==> src/rtl/icache_pkg.sv <==
// Shared constants, tag field layout and refill FSM states for the I-cache
// refill engine.
package icache_pkg;
    localparam int LINE_WORDS = 4;
    localparam int BEAT_W     = $clog2(LINE_WORDS);
    localparam int TAG_W      = 15;

    localparam int TAG_HI = 14;
    localparam int TAG_LO = 3;
    localparam int AGE_HI = 2;
    localparam int AGE_LO = 1;
    localparam int VLD    = 0;
    localparam int TAG_FW = TAG_HI - TAG_LO + 1;

    localparam logic [1:0] HTRANS_IDLE   = 2'b00;
    localparam logic [1:0] HTRANS_NONSEQ = 2'b10;
    localparam logic [1:0] HTRANS_SEQ    = 2'b11;

    localparam logic [2:0] HBURST_INCR4 = 3'b011;
    localparam logic [2:0] HBURST_WRAP4 = 3'b010;
    localparam logic [2:0] HSIZE_WORD   = 3'b010;

    typedef enum logic [2:0] {
        ST_IDLE,
        ST_ADDR,
        ST_BURST,
        ST_LAST,
        ST_WRITE,
        ST_DONE
    } refill_state_e;
endpackage

==> src/rtl/icache_lru_sel.sv <==
// Victim selection and LRU age update for one 4-way set: first invalid way,
// otherwise the way whose age is 3. Purely combinational.
module icache_lru_sel
    import icache_pkg::*;
(
    input  logic [3:0][TAG_W-1:0] tags_i,
    input  logic [TAG_FW-1:0]     new_tag_i,
    output logic [3:0]            victim_oh_o,
    output logic [3:0][TAG_W-1:0] tags_o
);
    logic [1:0] victim;
    logic       found_invalid;
    logic [1:0] victim_age;

    always_comb begin
        victim        = 2'd0;
        found_invalid = 1'b0;
        // Descending scan so the lowest matching index wins.
        for (int i = 3; i >= 0; i--) begin
            if (!tags_i[i][VLD]) begin
                victim        = 2'(i);
                found_invalid = 1'b1;
            end
        end
        if (!found_invalid) begin
            for (int i = 3; i >= 0; i--) begin
                if (tags_i[i][AGE_HI:AGE_LO] == 2'd3) begin
                    victim = 2'(i);
                end
            end
        end

        victim_oh_o = 4'b0001 << victim;
        victim_age  = tags_i[victim][AGE_HI:AGE_LO];

        for (int i = 0; i < 4; i++) begin
            tags_o[i] = tags_i[i];
            if (victim == 2'(i)) begin
                tags_o[i] = {new_tag_i, 2'b00, 1'b1};
            end else if (tags_i[i][AGE_HI:AGE_LO] < victim_age) begin
                tags_o[i][AGE_HI:AGE_LO] = tags_i[i][AGE_HI:AGE_LO] + 2'd1;
            end
        end
    end
endmodule

==> src/rtl/icache_refill_ctrl.sv <==
// I-cache miss/refill engine: LRU victim pick, 4-beat AHB-Lite line fetch,
// tag/data write-back. Define ICACHE_CWF_EN for critical-word-first WRAP4 fetch.
module icache_refill_ctrl
    import icache_pkg::*;
(
    input  logic              clk,
    input  logic              reset,
    input  logic              miss,
    input  logic [17:0]       miss_addr,
    input  logic [TAG_W-1:0]  way0_tag,
    input  logic [TAG_W-1:0]  way1_tag,
    input  logic [TAG_W-1:0]  way2_tag,
    input  logic [TAG_W-1:0]  way3_tag,
    output logic              miss_tag_En,
    output logic [TAG_W-1:0]  wd_tag0,
    output logic [TAG_W-1:0]  wd_tag1,
    output logic [TAG_W-1:0]  wd_tag2,
    output logic [TAG_W-1:0]  wd_tag3,
    output logic              miss_data_En0,
    output logic              miss_data_En1,
    output logic              miss_data_En2,
    output logic              miss_data_En3,
    output logic [127:0]      wdata,
    output logic              data3_valid,
    output logic [17:0]       last_addr,
    output logic              done,
    output logic              refill_err,
    output logic              refill_busy,
    output logic [1:0]        m_htrans,
    output logic [19:0]       m_haddr,
    output logic [2:0]        m_hburst,
    output logic [2:0]        m_hsize,
    output logic              m_hwrite,
    input  logic              m_hready,
    input  logic [31:0]       m_hrdata,
    input  logic              m_hresp
);
    refill_state_e         state_q, state_d;
    logic [17:0]           addr_q, addr_d;
    logic [3:0][TAG_W-1:0] tags_q, tags_d;
    logic [127:0]          line_q, line_d;
    logic [BEAT_W-1:0]     acnt_q, acnt_d;
    logic [BEAT_W-1:0]     dcnt_q, dcnt_d;
    logic                  err_q, err_d;

    logic [BEAT_W-1:0]     start_w;
    logic [BEAT_W-1:0]     addr_w;
    logic [BEAT_W-1:0]     slot_w;
    logic [2:0]            burst_type;
    logic [3:0]            victim_oh;
    logic [3:0][TAG_W-1:0] upd_tags;
    logic [3:0]            data_en;
    logic [3:0][TAG_W-1:0] wd_tags;

`ifdef ICACHE_CWF_EN
    assign start_w    = addr_q[1:0];
    assign burst_type = HBURST_WRAP4;
`else
    assign start_w    = '0;
    assign burst_type = HBURST_INCR4;
`endif

    // Beat words wrap modulo the line, so both builds share one datapath.
    assign addr_w = start_w + acnt_q;
    assign slot_w = start_w + dcnt_q;

    icache_lru_sel u_lru_sel (
        .tags_i      (tags_q),
        .new_tag_i   (addr_q[17:6]),
        .victim_oh_o (victim_oh),
        .tags_o      (upd_tags)
    );

    always_comb begin
        state_d = state_q;
        addr_d  = addr_q;
        tags_d  = tags_q;
        line_d  = line_q;
        acnt_d  = acnt_q;
        dcnt_d  = dcnt_q;
        err_d   = err_q;
        case (state_q)
            ST_IDLE: begin
                if (miss) begin
                    addr_d  = miss_addr;
                    tags_d  = {way3_tag, way2_tag, way1_tag, way0_tag};
                    acnt_d  = '0;
                    dcnt_d  = '0;
                    err_d   = 1'b0;
                    state_d = ST_ADDR;
                end
            end
            ST_ADDR: begin
                if (m_hready) begin
                    acnt_d  = acnt_q + 1'b1;
                    state_d = ST_BURST;
                end
            end
            ST_BURST: begin
                if (m_hresp) begin
                    err_d   = 1'b1;
                    state_d = ST_DONE;
                end else if (m_hready) begin
                    line_d[{~slot_w, 5'b0} +: 32] = m_hrdata;
                    dcnt_d = dcnt_q + 1'b1;
                    acnt_d = acnt_q + 1'b1;
                    if (acnt_q == 2'd3) begin
                        state_d = ST_LAST;
                    end
                end
            end
            ST_LAST: begin
                if (m_hresp) begin
                    err_d   = 1'b1;
                    state_d = ST_DONE;
                end else if (m_hready) begin
                    line_d[{~slot_w, 5'b0} +: 32] = m_hrdata;
                    state_d = ST_WRITE;
                end
            end
            ST_WRITE: state_d = ST_DONE;
            ST_DONE:  state_d = ST_IDLE;
            default:  state_d = ST_IDLE;
        endcase
    end

    always_ff @(posedge clk or posedge reset) begin
        if (reset) begin
            state_q <= ST_IDLE;
            addr_q  <= '0;
            tags_q  <= '0;
            line_q  <= '0;
            acnt_q  <= '0;
            dcnt_q  <= '0;
            err_q   <= 1'b0;
        end else begin
            state_q <= state_d;
            addr_q  <= addr_d;
            tags_q  <= tags_d;
            line_q  <= line_d;
            acnt_q  <= acnt_d;
            dcnt_q  <= dcnt_d;
            err_q   <= err_d;
        end
    end

    // Bus and write-back outputs decode straight from state, so an async
    // reset drops HTRANS to IDLE without waiting for a clock.
    always_comb begin
        m_htrans    = HTRANS_IDLE;
        m_haddr     = '0;
        m_hburst    = '0;
        miss_tag_En = 1'b0;
        data3_valid = 1'b0;
        data_en     = '0;
        wd_tags     = '0;
        done        = 1'b0;
        refill_err  = 1'b0;
        case (state_q)
            ST_ADDR: begin
                m_htrans = HTRANS_NONSEQ;
                m_haddr  = {addr_q[17:2], addr_w, 2'b00};
                m_hburst = burst_type;
            end
            ST_BURST: begin
                m_htrans = HTRANS_SEQ;
                m_haddr  = {addr_q[17:2], addr_w, 2'b00};
                m_hburst = burst_type;
            end
            ST_WRITE: begin
                miss_tag_En = 1'b1;
                data3_valid = 1'b1;
                data_en     = victim_oh;
                wd_tags     = upd_tags;
            end
            ST_DONE: begin
                done       = 1'b1;
                refill_err = err_q;
            end
            default: ;
        endcase
    end

    assign refill_busy   = (state_q != ST_IDLE);
    assign m_hsize       = HSIZE_WORD;
    assign m_hwrite      = 1'b0;
    assign wdata         = line_q;
    assign last_addr     = addr_q;
    assign wd_tag0       = wd_tags[0];
    assign wd_tag1       = wd_tags[1];
    assign wd_tag2       = wd_tags[2];
    assign wd_tag3       = wd_tags[3];
    assign miss_data_En0 = data_en[0];
    assign miss_data_En1 = data_en[1];
    assign miss_data_En2 = data_en[2];
    assign miss_data_En3 = data_en[3];
endmodule
==> config.mk <==
export PLATFORM = asap7
export DESIGN_NAME = icache_refill_ctrl
export DESIGN_NICKNAME = d
export VERILOG_FILES = /design/src/rtl/icache_pkg.sv /design/src/rtl/icache_lru_sel.sv /design/src/rtl/icache_refill_ctrl.sv
export SDC_FILE = /design/constraint.sdc
export NUM_CORES = 1
export LEC_CHECK = 0
export BUFFER_PORTS_ARGS = -buffer_cell BUFx4_ASAP7_75t_R
export CAP_MARGIN = 20
export CORE_AREA = 1 1 14.4 24.6
export CORNER = BC
export DETAILED_ROUTE_END_ITERATION = 10
export DIE_AREA = 0 0 15.4 25.6
export MAX_ROUTING_LAYER = M5
export PLACE_DENSITY = 0.82
export SETUP_SLACK_MARGIN = 10.0
export SLEW_MARGIN = 15
export SYNTH_ARGS = -nofsm -noshare
export SYNTH_HDL_FRONTEND = slang
export SYNTH_HIERARCHICAL = 1
export SYNTH_MINIMUM_KEEP_SIZE = 0
export SYNTH_SLANG_ARGS = --single-unit
export TNS_END_PERCENT = 10
==> constraint.sdc <==
# times in ps, capacitances in fF
create_clock -name clk -period 585 [get_ports clk]
set_input_delay 58.5 -clock clk [delete_from_list [all_inputs] [get_ports clk]]
set_output_delay 58.5 -clock clk [all_outputs]
set_load 0.5 [all_outputs]
==> asap7_excerpts/config.mk <==
# From asap7/config.mk (excerpt)
# The design's config.mk overrides what is set with ?=.
export DONT_USE_CELLS          = *x1p*_ASAP7* *xp*_ASAP7*
export DONT_USE_CELLS          += SDF* ICG*
export PLACE_DENSITY ?= 0.60
export MIN_ROUTING_LAYER       ?= M2
export MIN_CLK_ROUTING_LAYER   ?= M4
export MAX_ROUTING_LAYER       ?= M7
==> asap7_excerpts/tech.lef <==
# From asap7/lef/asap7_tech_1x_201209.lef (excerpt)
LAYER M2
  TYPE ROUTING ;
  DIRECTION HORIZONTAL ;
  WIDTH 0.018 ;
  PITCH 0.045 0.036 ;
END M2
LAYER M3
  TYPE ROUTING ;
  DIRECTION VERTICAL ;
  PITCH 0.036 ;
  WIDTH 0.018 ;
END M3
LAYER M4
  TYPE ROUTING ;
  DIRECTION HORIZONTAL ;
  PITCH 0.048 ;
  WIDTH 0.024 ;
END M4
LAYER M5
  TYPE ROUTING ;
  DIRECTION VERTICAL ;
  PITCH 0.048 ;
  WIDTH 0.024 ;
END M5
LAYER M6
  TYPE ROUTING ;
  DIRECTION HORIZONTAL ;
  PITCH 0.064 ;
  WIDTH 0.032 ;
END M6
LAYER M7
  TYPE ROUTING ;
  DIRECTION VERTICAL ;
  PITCH 0.064 ;
  WIDTH 0.032 ;
  TYPE ROUTING ;
  DIRECTION VERTICAL ;
END M7
# From asap7/lef/asap7sc7p5t_28_R_1x_220121a.lef (excerpt)
SITE asap7sc7p5t
  CLASS CORE ;
  SIZE 0.054 BY 0.270 ;
END asap7sc7p5t
==> asap7_excerpts/setRC.tcl <==
# From asap7/setRC.tcl (excerpt)
# Resistance in kohm and capacitance in fF, per um of wire. Final timing uses extracted values instead.
set_layer_rc -layer M2 -resistance 4.62311E-02 -capacitance 1.84542E-01
set_layer_rc -layer M3 -resistance 3.63251E-02 -capacitance 1.53955E-01
set_layer_rc -layer M4 -resistance 2.03083E-02 -capacitance 1.89434E-01
set_layer_rc -layer M5 -resistance 1.93005E-02 -capacitance 1.71593E-01
set_layer_rc -layer M6 -resistance 1.18619E-02 -capacitance 1.76146E-01
set_layer_rc -layer M7 -resistance 1.25311E-02 -capacitance 1.47030E-01
set_wire_rc -signal -resistance 3.23151E-02 -capacitance 1.73323E-01
set_wire_rc -clock -resistance 5.13971E-02 -capacitance 1.44549E-01
==> asap7_excerpts/cells.lib <==
/* Excerpt of the cell library that the flow read, with its values unchanged. It holds, for a
   selection of cell families, the type with the most instances after synthesis of the first run. It
   also covers part of the worst setup path after layout of the first run. Delay tables are given
   for some arcs of that path. The other tables are samples, cut to their first index points. All
   files have the units and conditions of the first. Other cells, attributes and tables are omitted.
   */
/* asap7/lib/NLDM/asap7sc7p5t_AO_RVT_FF_nldm_211120.lib.gz */
library (asap7sc7p5t_AO_RVT_FF_nldm_211120) {
  delay_model : table_lookup;
  capacitive_load_unit (1,ff);
  leakage_power_unit : "1pW";
  time_unit : "1ps";
  voltage_unit : "1V";
  nom_temperature : 0;
  nom_voltage : 0.77;
  operating_conditions (PVT_0P77V_0C) {
    process : 1;
    temperature : 0;
    voltage : 0.77;
  }
  power_lut_template (power_template_7x7_x1) {
    variable_1 : input_transition_time;
    variable_2 : total_output_net_capacitance;
  }
  cell (AO21x1_ASAP7_75t_R) {
    area : 0.08748;
    leakage_power () {
      value : 82.0151;
    }
    pin (Y) {
      direction : output;
      function : "(A1 * A2) + (B)";
      max_capacitance : 46.08;
      internal_power () {
        related_pin : "B";
        when : "(!A1 * !A2)";
        rise_power (power_template_7x7_x1) {
          index_1 ("5, 10");
          index_2 ("0.72, 1.44, 2.88");
          values ( \
            "0.124563, 0.130423, 0.135505", \
            "0.118582, 0.123404, 0.128664" \
          );
        }
      }
    }
    pin (A1) {
      direction : input;
      capacitance : 0.620008;
      rise_capacitance : 0.620008;
      fall_capacitance : 0.611597;
    }
    pin (A2) {
      direction : input;
      capacitance : 0.634173;
      rise_capacitance : 0.634173;
      fall_capacitance : 0.634001;
    }
    pin (B) {
      direction : input;
      capacitance : 0.634463;
      rise_capacitance : 0.626818;
      fall_capacitance : 0.634463;
    }
  }
}
/* asap7/lib/NLDM/asap7sc7p5t_INVBUF_RVT_FF_nldm_220122.lib.gz */
library (asap7sc7p5t_INVBUF_RVT_FF_nldm_211120) {
  lu_table_template (delay_template_7x7_x1) {
    variable_1 : input_net_transition;
    variable_2 : total_output_net_capacitance;
  }
  cell (INVx1_ASAP7_75t_R) {
    area : 0.04374;
    leakage_power () {
      value : 32.6162;
    }
    pin (Y) {
      direction : output;
      function : "!A";
      max_capacitance : 46.08;
      timing () {
        related_pin : "A";
        timing_sense : negative_unate;
        timing_type : combinational;
        cell_fall (delay_template_7x7_x1) {
          index_1 ("5, 10, 20, 40, 80, 160, 320");
          index_2 ("0.72, 1.44, 2.88, 5.76, 11.52, 23.04, 46.08");
          values ( \
            "4.69356, 6.37879, 9.72935, 16.3992, 29.7051, 56.2699, 109.458", \
            "5.91043, 7.93671, 11.3697, 17.9746, 31.2557, 57.8164, 110.967", \
            "7.4414, 10.1602, 14.3589, 21.2492, 34.4354, 61.0358, 114.182", \
            "9.35102, 13.0167, 18.6943, 27.2499, 40.9069, 67.4718, 120.526", \
            "11.6061, 16.525, 24.021, 35.6269, 53.035, 80.1167, 133.667", \
            "14.0438, 20.6049, 30.6629, 45.8437, 69.4384, 104.651, 159.314", \
            "15.9662, 24.7547, 38.2493, 58.9832, 90.5531, 137.12, 207.424" \
          );
        }
      }
    }
    pin (A) {
      direction : input;
      capacitance : 0.683716;
      rise_capacitance : 0.683678;
      fall_capacitance : 0.683716;
    }
  }
}
/* asap7/lib/NLDM/asap7sc7p5t_SIMPLE_RVT_FF_nldm_211120.lib.gz */
library (asap7sc7p5t_SIMPLE_RVT_FF_nldm_250407) {
  lu_table_template (delay_template_7x7) {
    variable_1 : input_net_transition;
    variable_2 : total_output_net_capacitance;
  }
  cell (AND5x1_ASAP7_75t_R) {
    area : 0.11664;
    pin (Y) {
      direction : output;
      function : "(A * B * C * D * E)";
      max_capacitance : 368.64;
      timing () {
        related_pin : "E";
        timing_sense : positive_unate;
        timing_type : combinational;
        cell_rise (delay_template_7x7) {
          index_1 ("5, 10, 20, 40, 80, 160, 320");
          index_2 ("5.76, 11.52, 23.04, 46.08, 92.16, 184.32, 368.64");
          values ( \
            "43.2578, 59.1709, 89.6439, 150.047, 270.696, 511.982, 994.54", \
            "43.8972, 59.8088, 90.289, 150.695, 271.353, 512.637, 995.199", \
            "44.9093, 60.8201, 91.3055, 151.713, 272.375, 513.65, 996.222", \
            "46.409, 62.3741, 92.8587, 153.265, 273.958, 515.273, 997.767", \
            "48.3382, 64.4848, 95.0437, 155.468, 276.129, 517.412, 999.794", \
            "50.8556, 67.048, 97.7565, 158.387, 279.02, 520.261, 1002.79", \
            "53.7411, 70.4502, 101.435, 162.136, 283.054, 524.286, 1006.66" \
          );
        }
      }
    }
    pin (A) {
      direction : input;
      capacitance : 0.565781;
      rise_capacitance : 0.563914;
      fall_capacitance : 0.565781;
    }
    pin (B) {
      direction : input;
      capacitance : 0.521039;
      rise_capacitance : 0.521039;
      fall_capacitance : 0.510908;
    }
    pin (C) {
      direction : input;
      capacitance : 0.519626;
      rise_capacitance : 0.519626;
      fall_capacitance : 0.508592;
    }
    pin (D) {
      direction : input;
      capacitance : 0.519304;
      rise_capacitance : 0.519304;
      fall_capacitance : 0.507665;
    }
    pin (E) {
      direction : input;
      capacitance : 0.560405;
      rise_capacitance : 0.560405;
      fall_capacitance : 0.547897;
    }
  }
}
/* asap7/lib/NLDM/asap7sc7p5t_SEQ_RVT_FF_nldm_220123.lib */
library (asap7sc7p5t_SEQ_RVT_FF_nldm_220123) {
  power_lut_template (passive_power_template_7x1) {
    variable_1 : input_transition_time;
  }
  cell (DFFASRHQNx1_ASAP7_75t_R) {
    area : 0.37908;
    leakage_power () {
      value : 190.671;
    }
    pin (QN) {
      direction : output;
      function : "IQN";
      max_capacitance : 46.08;
    }
    pin (CLK) {
      direction : input;
      capacitance : 0.503152;
      rise_capacitance : 0.503152;
      fall_capacitance : 0.502958;
      internal_power () {
        when : "(!D * !RESETN * !SETN * !QN)";
        rise_power (passive_power_template_7x1) {
          index_1 ("5, 10");
          values ( \
            "0.3345, 0.32966" \
          );
        }
      }
    }
    pin (D) {
      direction : input;
      capacitance : 0.623429;
      rise_capacitance : 0.623429;
      fall_capacitance : 0.620511;
    }
    pin (RESETN) {
      direction : input;
      capacitance : 0.802909;
      rise_capacitance : 0.802909;
      fall_capacitance : 0.800303;
    }
    pin (SETN) {
      direction : input;
      capacitance : 1.16446;
      rise_capacitance : 1.16211;
      fall_capacitance : 1.16446;
    }
    ff (IQN,IQNN) {
      clear : "!SETN";
      clocked_on : "CLK";
      next_state : "!D";
      preset : "!RESETN";
    }
  }
}
Use of the excerpt's cells after synthesis of the first run

Instances and area:

| library cell     | count | total area (um^2) |
|---|---|---|
| INVx1            | 231   | 10.104 |
| DFFASRHQNx1      | 214   | 81.123 |
| AO21x1           | 171   | 14.959 |
| AND5x1           | 2     | 0.233 |
| other types (33) | 627   | 60.697 |
| all cells        | 1245  | 167.116 |

Cell delays on the worst setup path of the routed design of the first run

With extracted wires. A load is pins plus wire; the timer also models wire resistance, so a delay can differ from the table's value at that load.

Path type: register to output
Clock arrival at the launching flip-flop: 62.7 ps

Arc by arc:

| library cell | arc       | transitions  | input wire delay (ps) | input slew (ps) | output load (fF) | cell delay (ps) | output arrival (ps) |
|---|---|---|---|---|---|---|---|
| DFFASRHQNx1  | CLK -> QN | rise -> rise | 0.0                   | 16.3            | 0.70             | 40.1            | 102.8 |
| INVx1        | A -> Y    | rise -> fall | 0.0                   | 12.9            | 4.25             | 15.2            | 118.0 |
| NAND2x1      | A -> Y    | fall -> rise | 0.5                   | 24.4            | 1.94             | 17.2            | 135.7 |
| AND5x1       | E -> Y    | rise -> rise | 0.1                   | 19.9            | 1.68             | 33.6            | 169.4 |
| AOI221x1     | B2 -> Y   | rise -> fall | 0.1                   | 17.8            | 13.78            | 63.7            | 233.2 |
| BUFx3        | A -> Y    | fall -> fall | 0.6                   | 138.8           | 11.64            | 44.0            | 277.7 |
| NAND2x1      | A -> Y    | fall -> rise | 2.5                   | 27.8            | 12.16            | 44.3            | 324.6 |
| OA211x2      | C -> Y    | rise -> rise | 3.4                   | 88.1            | 0.85             | 26.4            | 354.4 |
| AND2x2       | A -> Y    | rise -> rise | 0.1                   | 9.4             | 0.70             | 14.2            | 368.7 |
| BUFx4        | A -> Y    | rise -> rise | 0.1                   | 9.7             | 0.85             | 17.5            | 386.2 |

Arrival: 386.3 ps
Data required time: 526.5 ps
Path slack: 140.2 ps

==> flow_summary.ini, run 1 <==
[timing]
slew_headroom_pct = 12.1
post-route-period-util_pct = 76.0
timing.setup.tns_ps = 0
finalCriticalPeriod_ps = 445
hold_viol_final = 0
timing.final.ws_setup_ps = 140
worst_clock_skew_ps = 7.33
setup_viol = 0
rsz0062_at_grt = false
fmax_mhz = 2250
tightest_slew_ps = 281
drv_slew = 0

[route]
wl_um = 4420
via_per_inst = 6.74
m2Wirelength_um = 1440
dr_total_vias = 12900
wl_m4_um = 604
route.detailed.drc = 0
ant_nets = 0
drt_iter0_drc = 338
firstDrtPassIters = 4
wl_m3_um = 2180
wire_per_inst_um = 2.30

[placed_design]
dp_slack_ps = 215
dpl.hpwl_um = 3210
gp_congestion = 0.677
io_buffers = 351

[clock_network]
clk_latency_ps = 63
cts_hold_buf = 0
cts_buffers = 12
cts.sinks = 214
cts.htree.levels = 1
postCtsResizedCells = 0
cts_tree = done
clk_pin_slew_ps = 18
clockRootBuffer = BUFx8
cts_max_path_buffers = 3
postCtsSetupBuffers = 0

[yosys]
seq_area_frac_synth_pct = 48.5
ys_types = 37
syn_area_um2 = 167
synth_top_area_share_pct = 48.5
netlist_instances = 1245
syn-mean-instance-area_um2 = 0.134
ys_top_cells_by_area = DFFASRHQNx1 (49%), OA21x2 (9.5%), AO21x1 (9.0%), INVx1 (6.0%), AND3x1 (5.8%)
yosysTopAreaCell = DFFASRHQNx1
ys_warn_count = 33
ys_ff_latch = 214

[floorplanning]
rows = 87
initial_core_util_pct = 53.3
die_width_um = 15.4
dieArea_um2 = 394
pin_count = 359
die_h_um = 25.6
core_um2 = 313

[critical_path]
start_kind = flip-flop
r2r-end = wdata[59]$_DFFE_PP0P_
arrival_ps = 386
rrSetupSlack_ps = 199
crit_type = flip-flop to primary output
ff2ff_path_depth = 4
end_kind = primary output
startpoint = tags_q[2]$_DFFE_PP0P_
crit_end = wd_tag2[1]
crit_fanout = 16
timing.rr.start = state_q[1]$_DFFE_PP0P_
cp.required_ps = 527

[cells_and_area]
diodes = 0
nets = 1852
final_common_cell = BUFx4
final_cell_mix = BUFx4 (351), INVx1 (230), TIEHIx1 (216), DFFASRHQNx1 (214), AO21x1 (171)
area_growth_syn_to_layout_pct = 27.5
drive_gt1_share_pct = 37.9

[status]
status = completed

[hold_path]
hp-class = primary input to flip-flop

[global_routing]
grt_pass1_wl_um = 6620
grt_pass1_vias = 11700
grt_max_degree = 126
grt_use_total_pct = 17.1
overflow = 0

[power]
power_switching_mw = 1.16
p_leak_nw = 117
vdd_drop_max_uv = 3760
powerDensity_mw_per_mm2 = 15300
p_clk_share_pct = 12.2
seqPwrFrac_pct = 29.7
pwr-share-comb_pct = 58.2
p_sw_share_pct = 35.5
p_int_mw = 2.10

[run]
drv_cap = 0
[state kept, by name (all words and copies together) (netlist names)]
register / flops
tags_q: 60
acnt_q: 2
dcnt_q: 2
state_q: 3
err_q: 1
wdata: 128
last_addr: 18
[cell type report]
type | instances | area (um^2)
tap | 174 | 5.07
fill | 1651 | 100
sequential | 214 | 81.1
tie | 222 | 9.71
clock inverter | 5 | 0.423
multi-input combinational | 696 | 65.9
inverter | 232 | 10.2
clock buffer | 15 | 4.08
timing repair buffer | 359 | 36.6
[cell families (layout without fill, tap and decap cells)]
family | Yosys count | after routing | synth area share (%)
AO/OA/AOI/OAI | 382 | 382 | 22.5
buffers and inverters | 332 | 611 | 12.0
AND/OR/NAND/NOR | 313 | 313 | 16.8
flip-flops | 214 | 214 | 48.5
other | 3 | 222 | 0.0785
XOR/XNOR | 1 | 1 | 0.0960
[power by group through the flow]
stage | Combinational, mW | Sequential, mW | Clock (mW)
2_1_floorplan | 1.40 | 0.953 | 0
3_3_place_gp | 1.85 | 0.974 | 0
3_5_place_dp | 1.87 | 0.977 | 0
4_1_cts | 1.88 | 0.964 | 0.398
5_1_grt | 1.96 | 0.975 | 0.410
6_report | 1.89 | 0.964 | 0.395
[worst min path at each step]
| stage | from | end | slack [ps] | cells past startpoint |
|---|---|---|---|---|
| 3_5_place_dp | wdata[57]$_DFFE_PP0P_ | wdata[57]$_DFFE_PP0P_ | 48 | 2 |
| 5_1_grt | miss_addr[2] | last_addr[2]$_DFFE_PP0P_ | 10 | 2 |
| 3_3_place_gp | wdata[52]$_DFFE_PP0P_ | wdata[52]$_DFFE_PP0P_ | 48 | 2 |
| 4_1_cts | way3_tag[3] | tags_q[48]$_DFFE_PP0P_ | 12 | 2 |
| 2_1_floorplan | wdata[0]$_DFFE_PP0P_ | wdata[0]$_DFFE_PP0P_ | 47 | 2 |
| 6_report | miss_addr[2] | last_addr[2]$_DFFE_PP0P_ | 13 | 2 |
[routing by layer]
metal	vias to the layer above	share of wire (%)	track usage [%]
M7	-	0	-
M6	0	0	-
M5	0	4.3	3.80
M4	183	14	5.39
M3	1090	49	27.1
M2	6934	33	28.2
M1	4718	-	-
[per-stage QoR]
step	cells	hold slack, ps	power, mW	util (%)	area [um^2]
2_1_floorplan	1464	46.6	2.36	-	177
5_1_grt	1917	10.2	3.34	68.0	213
3_3_place_gp	1897	47.5	2.83	66.6	209
6_report	1917	13.4	3.25	68.0	213
4_1_cts	1917	12.0	3.24	68.0	213
3_5_place_dp	1897	47.5	2.85	66.6	209
[critical path, cell delays in order, from the launching register on]
cell and delay [ps]:
DFFASRHQNx1 40, INVx1 15, NAND2x1 17, AND5x1 34, AOI221x1 64, BUFx3 44, NAND2x1 44, OA211x2 26
AND2x2 14, BUFx4 17
[cells in the mapped netlist, drive strengths merged]
cell type  count
TIEHI          2
AND3         110
OR5            2
OR2            5
AO221          2
OR3            5
AO32           3
AO22           3
AO21         200
DFFASRHQN    214
NOR2          35
OR4            1
AND5           4
AO211          2
AND2          69
AND4           3
OA21         155
AOI221         2
OAI21          5
INV          232
TIELO          1
BUF          100
AOI211         2
NAND2         79
XOR2           1
OA211          8
Note: power is estimated with default switching activity, not from simulation.
==> run 2: changes to the inputs <==
Settings changed: CORE_AREA 1 1 14.4 24.6 to 1 1 15.1 25.8, DIE_AREA 0 0 15.4 25.6 to 0 0 16.1 26.8, PLACE_DENSITY 0.82 to 0.78.
Clock period 585 ps to 355 ps, I/O delays scaled along.
==> run 2 against run 1 <==
Compared with the run above: the flow now finishes with violations (negative hold slack); worst setup slack lost 140 ps; global-route usage shrank 0.72 points; largest cell class unchanged; utilization shrank 2.6 points.
==> flow_summary.ini, run 2 (synthesis gave the netlist of run 1 again) <==
[clock_network]
clk_pin_slew_ps = 17
clockRootBuffer = BUFx8
cts_buffers = 12
clk_latency_ps = 61
cts_max_path_buffers = 3
cts_tree = done
cts.sinks = 214
cts.htree.levels = 1

[cells_and_area]
stdcell_count = 2069
final_cell_mix = BUFx4 (348), INVx1 (221), TIEHIx1 (216), DFFASRHQNx1 (214), AO21x1 (171)
final_common_cell = BUFx4
area_growth_syn_to_layout_pct = 35.0
nets = 1996
fillers = 1709
diodes = 0
utilization_pct = 65.4
drive_gt1_share_pct = 43.3
largest_register_ffs = 128

[timing]
finalCriticalPeriod_ps = 352
drv_slew = 0
slew_headroom_pct = 28.3
whs_ps = -1.98
fmax_mhz = 2840
worst_clock_skew_ps = 5.39
setup_viol = 0
tightest_slew_ps = 229
rsz0062_at_grt = true
hold_viol_final = 3
post-route-period-util_pct = 99.1

[route]
route.detailed.drc = 0
m2Wirelength_um = 1500
wl_m3_um = 2360
wire_per_inst_um = 2.23
drt_iter0_drc = 419
firstDrtPassIters = 4
dr_total_vias = 13600
via_per_inst = 6.56
ant_nets = 0
wl_um = 4610
wl_m4_um = 588

[floorplanning]
core_um2 = 345
initial_core_util_pct = 48.4
pin_count = 359
dieArea_um2 = 431
rows = 91
die_h_um = 26.8
die_width_um = 16.1

[critical_path]
crit_path_top_delay_cell = DFFASRHQNx1
arrival_ps = 316
ff2ff_path_depth = 4
crit_type = flip-flop to primary output
crit_chain = INVx2 -> AO22x2 -> AND5x2 -> OA21x2 -> AO211x2 -> AND4x2 -> OA21x2 -> OA211x2 -> AND2x2 -> BUFx6f
crit_cells = 10
cp.required_ps = 320
start_kind = flip-flop
end_kind = primary output
crit_buf_inv = 2
critPathTopFamily = compound AO/OA/AOI/OAI gates
crit_top_cell = OA21x2
max_stage_delay_ps = 45
crit_fanout = 8

[power]
p_leak_nw = 127
power_switching_mw = 1.96
p_clk_share_pct = 12.0
p_sw_share_pct = 35.4
seqPwrFrac_pct = 28.4
p_int_mw = 3.58
powerDensity_mw_per_mm2 = 24500
pwr-share-comb_pct = 59.6
vdd_drop_max_uv = 8080

[global_routing]
grt_pass1_vias = 12600
grt_use_total_pct = 16.4
overflow = 0
grt_max_degree = 86
grt_pass1_wl_um = 7020

[hold_path]
hp-class = primary input to asynchronous set/reset pin

[status]
violations = negative hold slack
status = finished with violations

[placed_design]
dpl.hpwl_um = 3360
io_buffers = 351
gp_congestion = 0.658
place_inst = 1923

[run]
drv_cap = 0
[run 2: changes by cell type in the layout (fill, tap and decap cells not counted), sizes merged]
| cell | before | now |
|---|---|---|
| INV | 237 | 235 |
| BUF | 374 | 520 |
[run 2: final cells by class]
cell class / count / area (um^2) / share of cell area, %
Sequential cell: 214 / 81.1 / 36.0
Tap cell: 182 / 5.31 / 2.35
Clock buffer: 17 / 4.39 / 1.95
Clock inverter: 3 / 0.248 / 0.110
Inverter: 232 / 10.3 / 4.58
Tie cell: 222 / 9.71 / 4.31
Timing Repair Buffer: 503 / 48.2 / 21.4
Multi-Input combinational cell: 696 / 66.2 / 29.4
[run 2: what timing repair did]
action | CTS | global route
gates resized for setup | 17 | 11
hold buffers | 110 | 0
endpoints found under the setup margin | 59 | 50
pin swaps | 8 | 5
setup buffers | 11 | 5
hold endpoints to repair | 175 | 0
[run 2: final timing paths]
kind	start	endpoint	slack (ps)
setup / recovery	tags_q[47]$_DFFE_PP0P_	wd_tag0[1]	3
hold / removal	reset	wdata[53]$_DFFE_PP0P_	-2
setup reg to reg	state_q[1]$_DFFE_PP0P_	wdata[54]$_DFFE_PP0P_	86
hold reg to reg	wdata[47]$_DFFE_PP0P_	wdata[47]$_DFFE_PP0P_	48
max in group asynchronous	reset	wdata[94]$_DFFE_PP0P_	245
min in group clk	way0_tag[12]	tags_q[12]$_DFFE_PP0P_	2
[run 2: per-stage QoR]
step	instance area (um^2)	setup TNS (ps)	setup slack (ps)	total power [mW]
4_1_cts	225	0	7.08	5.46
5_1_grt	226	-2.51	-0.986	5.69
2_1_floorplan	177	0	84.4	3.87
3_3_place_gp	211	0	54.9	4.68
6_report	226	0	3.15	5.53
3_5_place_dp	211	0	50.1	4.71
[run 2: worst register-to-register path, stage delays in order, from the launching register on]
cell,delay (ps)
DFFASRHQNx1,69
INVx1,36
AND4x2,24
NAND2x1,78
AO21x1,48
[run 2: power by group through the flow]
| stage | sequential (mW) | combinational (mW) | clock (mW) |
|---|---|---|---|
| final | 1.57 | 3.30 | 0.664 |
| after global routing | 1.59 | 3.41 | 0.693 |
| after CTS | 1.57 | 3.22 | 0.671 |
| after detailed placement | 1.59 | 3.12 | 0 |
| after global placement | 1.59 | 3.10 | 0 |
| after floorplan | 1.56 | 2.31 | 0 |
[run 2: layer usage]
metal | vias to the layer above | global-route usage [%] | share of wire, %
M1 | 5006 | - | -
M2 | 7268 | 27.2 | 33
M3 | 1127 | 26.9 | 51
M4 | 165 | 4.42 | 13
M5 | 0 | 2.86 | 3.6
M6 | 0 | - | 0
M7 | - | - | 0
==> run 3: changes to the inputs <==
Settings changed: CORE_AREA 1 1 15.1 25.8 to 1 1 16.6 28.4, DIE_AREA 0 0 16.1 26.8 to 0 0 17.6 29.4, PLACE_DENSITY 0.78 to 0.66.
==> run 3 against run 2 <==
Compared with the run above: the run now ends clean; final cell count rose by 0.97%; critical path depth rose by 1; sequential power barely moved; global-route usage fell by 2.2 points; design area rose by 0.38%; combinational power fell by 1%; sequential cell count did not move; hold slack improved by 3.5 ps; utilization fell by 12 points; worst setup slack improved by 4.6 ps; highest routed layer unchanged.
==> flow_summary.ini, run 3 (synthesis gave the netlist of run 1 again) <==
[clock_network]
cts_buffers = 12
clk_latency_ps = 62
clk_pin_slew_ps = 14
clockRootBuffer = BUFx8
cts.sinks = 214
cts_max_path_buffers = 3
cts_tree = done
cts.htree.levels = 1

[floorplanning]
die_width_um = 17.6
rows = 101
dieArea_um2 = 517
die_h_um = 29.4
initial_core_util_pct = 39.4
core_um2 = 424
pin_count = 359

[timing]
slew_headroom_pct = 39.5
fmax_mhz = 2880
tightest_slew_ps = 193
hold_viol_final = 0
timing.setup.tns_ps = 0
setup_viol = 0
finalCriticalPeriod_ps = 347
worst_clock_skew_ps = 6.43
post-route-period-util_pct = 97.8
drv_slew = 0
rsz0062_at_grt = true

[cells_and_area]
design_area_um2 = 226
utilization_pct = 53.4
nets = 1996
drive_gt1_share_pct = 43.4
fillers = 2228
largest_register_ffs = 128
final_common_cell = BUFx4
diodes = 0
final_cell_mix = BUFx4 (348), INVx1 (220), TIEHIx1 (216), DFFASRHQNx1 (214), AO21x1 (171)
area_growth_syn_to_layout_pct = 35.5

[placed_design]
io_buffers = 351
gp_congestion = 0.633
dpl.hpwl_um = 3500
place_area_um2 = 212

[critical_path]
start_kind = flip-flop
crit_fanout = 7
max_stage_delay_ps = 43
crit_top_cell = BUFx6f
crit_type = flip-flop to primary output
cp.required_ps = 320
end_kind = primary output
crit_path_top_delay_cell = DFFASRHQNx1
critPathTopFamily = compound AO/OA/AOI/OAI gates
crit_buf_inv = 3
arrival_ps = 312
crit_chain = INVx2 -> NAND2x1 -> AND5x2 -> BUFx6f -> OAI21x1 -> AO21x2 -> AO22x2 -> OA21x2 -> OA211x2 -> AND2x4 -> BUFx6f

[route]
wl_m3_um = 2420
wire_per_inst_um = 2.29
route.detailed.drc = 0
wl_um = 4790
via_per_inst = 6.43
ant_nets = 0
maxUsedRoutingLayer = M5
drt_iter0_drc = 300
wl_m4_um = 594
m2Wirelength_um = 1650
firstDrtPassIters = 6
dr_total_vias = 13400

[global_routing]
grt_use_total_pct = 14.2
grt_pass1_wl_um = 7170
grt_max_degree = 87
grt_pass1_vias = 12700
overflow = 0

[power]
p_sw_share_pct = 35.4
p_int_mw = 3.55
p_clk_share_pct = 12.3
vdd_drop_max_uv = 8500
p_leak_nw = 128
pwr-share-comb_pct = 59.2
power_switching_mw = 1.95
seqPwrFrac_pct = 28.5
powerDensity_mw_per_mm2 = 24300

[hold_path]
hp-class = primary input to asynchronous set/reset pin

[status]
status = completed

[run]
drv_cap = 0
run 3: cell type report:
type                       instances  area (um^2)  share of cell area (%)
tap                              202         5.89                    2.60
inverter                         232         10.4                    4.57
tie                              222         9.71                    4.29
multi-input combinational        696         66.3                    29.3
clock buffer                      18         4.52                    2.00
clock inverter                     2        0.190                  0.0837
sequential                       214         81.1                    35.8
timing repair buffer             503         48.3                    21.3
run 3: per-stage QoR:
| step | hold slack, ps | worst slack (ps) | total power [mW] | cells |
|---|---|---|---|---|
| after floorplan | 38.4 | 84.4 | 3.87 | 1464 |
| after global placement | 47.6 | 49.0 | 4.71 | 1944 |
| after detailed placement | 47.6 | 44.8 | 4.73 | 1944 |
| after CTS | 0.225 | 7.77 | 5.49 | 2079 |
| after global routing | 0.137 | 1.34 | 5.68 | 2089 |
| final | 1.47 | 7.78 | 5.50 | 2089 |
run 3: layer usage:
| metal | global-route usage, % | up-vias |
|---|---|---|
| M2 | 24.0 | 7301 |
| M6 | - | 0 |
| M3 | 23.4 | 984 |
| M4 | 3.59 | 136 |
| M1 | - | 5006 |
| M5 | 1.97 | 0 |
| M7 | - | - |
run 3: power by group through the flow:
stage                     sequential (mW)  combinational [mW]  clock, mW
after detailed placement             1.58                3.14          0
final                                1.57                3.26      0.676
after floorplan                      1.56                2.31          0
after CTS                            1.57                3.24      0.686
after global routing                 1.58                3.39      0.710
after global placement               1.58                3.13          0
run 3: final timing paths:
| check | startpoint | to | slack (ps) | depth (start not counted) |
|---|---|---|---|---|
| worst min-delay path | reset | tags_q[19]$_DFFE_PP0P_ | 1 | 2 |
| min in group clk | miss_addr[4] | last_addr[4]$_DFFE_PP0P_ | 3 | 3 |
| worst max-delay path | tags_q[17]$_DFFE_PP0P_ | wd_tag2[1] | 8 | 11 |
| worst min register to register | wdata[41]$_DFFE_PP0P_ | wdata[41]$_DFFE_PP0P_ | 48 | 2 |
| worst max register to register | state_q[2]$_DFFE_PP0P_ | tags_q[17]$_DFFE_PP0P_ | 92 | 5 |
| max in group asynchronous | reset | tags_q[54]$_DFFE_PP0P_ | 259 | 3 |
run 3: timing repair:
item	in CTS	in global routing
gates resized for setup	24	2
endpoints found under the setup margin	60	34
hold buffers	110	5
setup buffers	5	5
pin swaps	11	2
hold endpoints to repair	182	5
run 3: worst register-to-register path, stage by stage (launching register included):
cell and delay, ps:
DFFASRHQNx1 51, BUFx3 38, AND3x2 66, BUFx6f 43
AO21x1 32, OA21x2 17
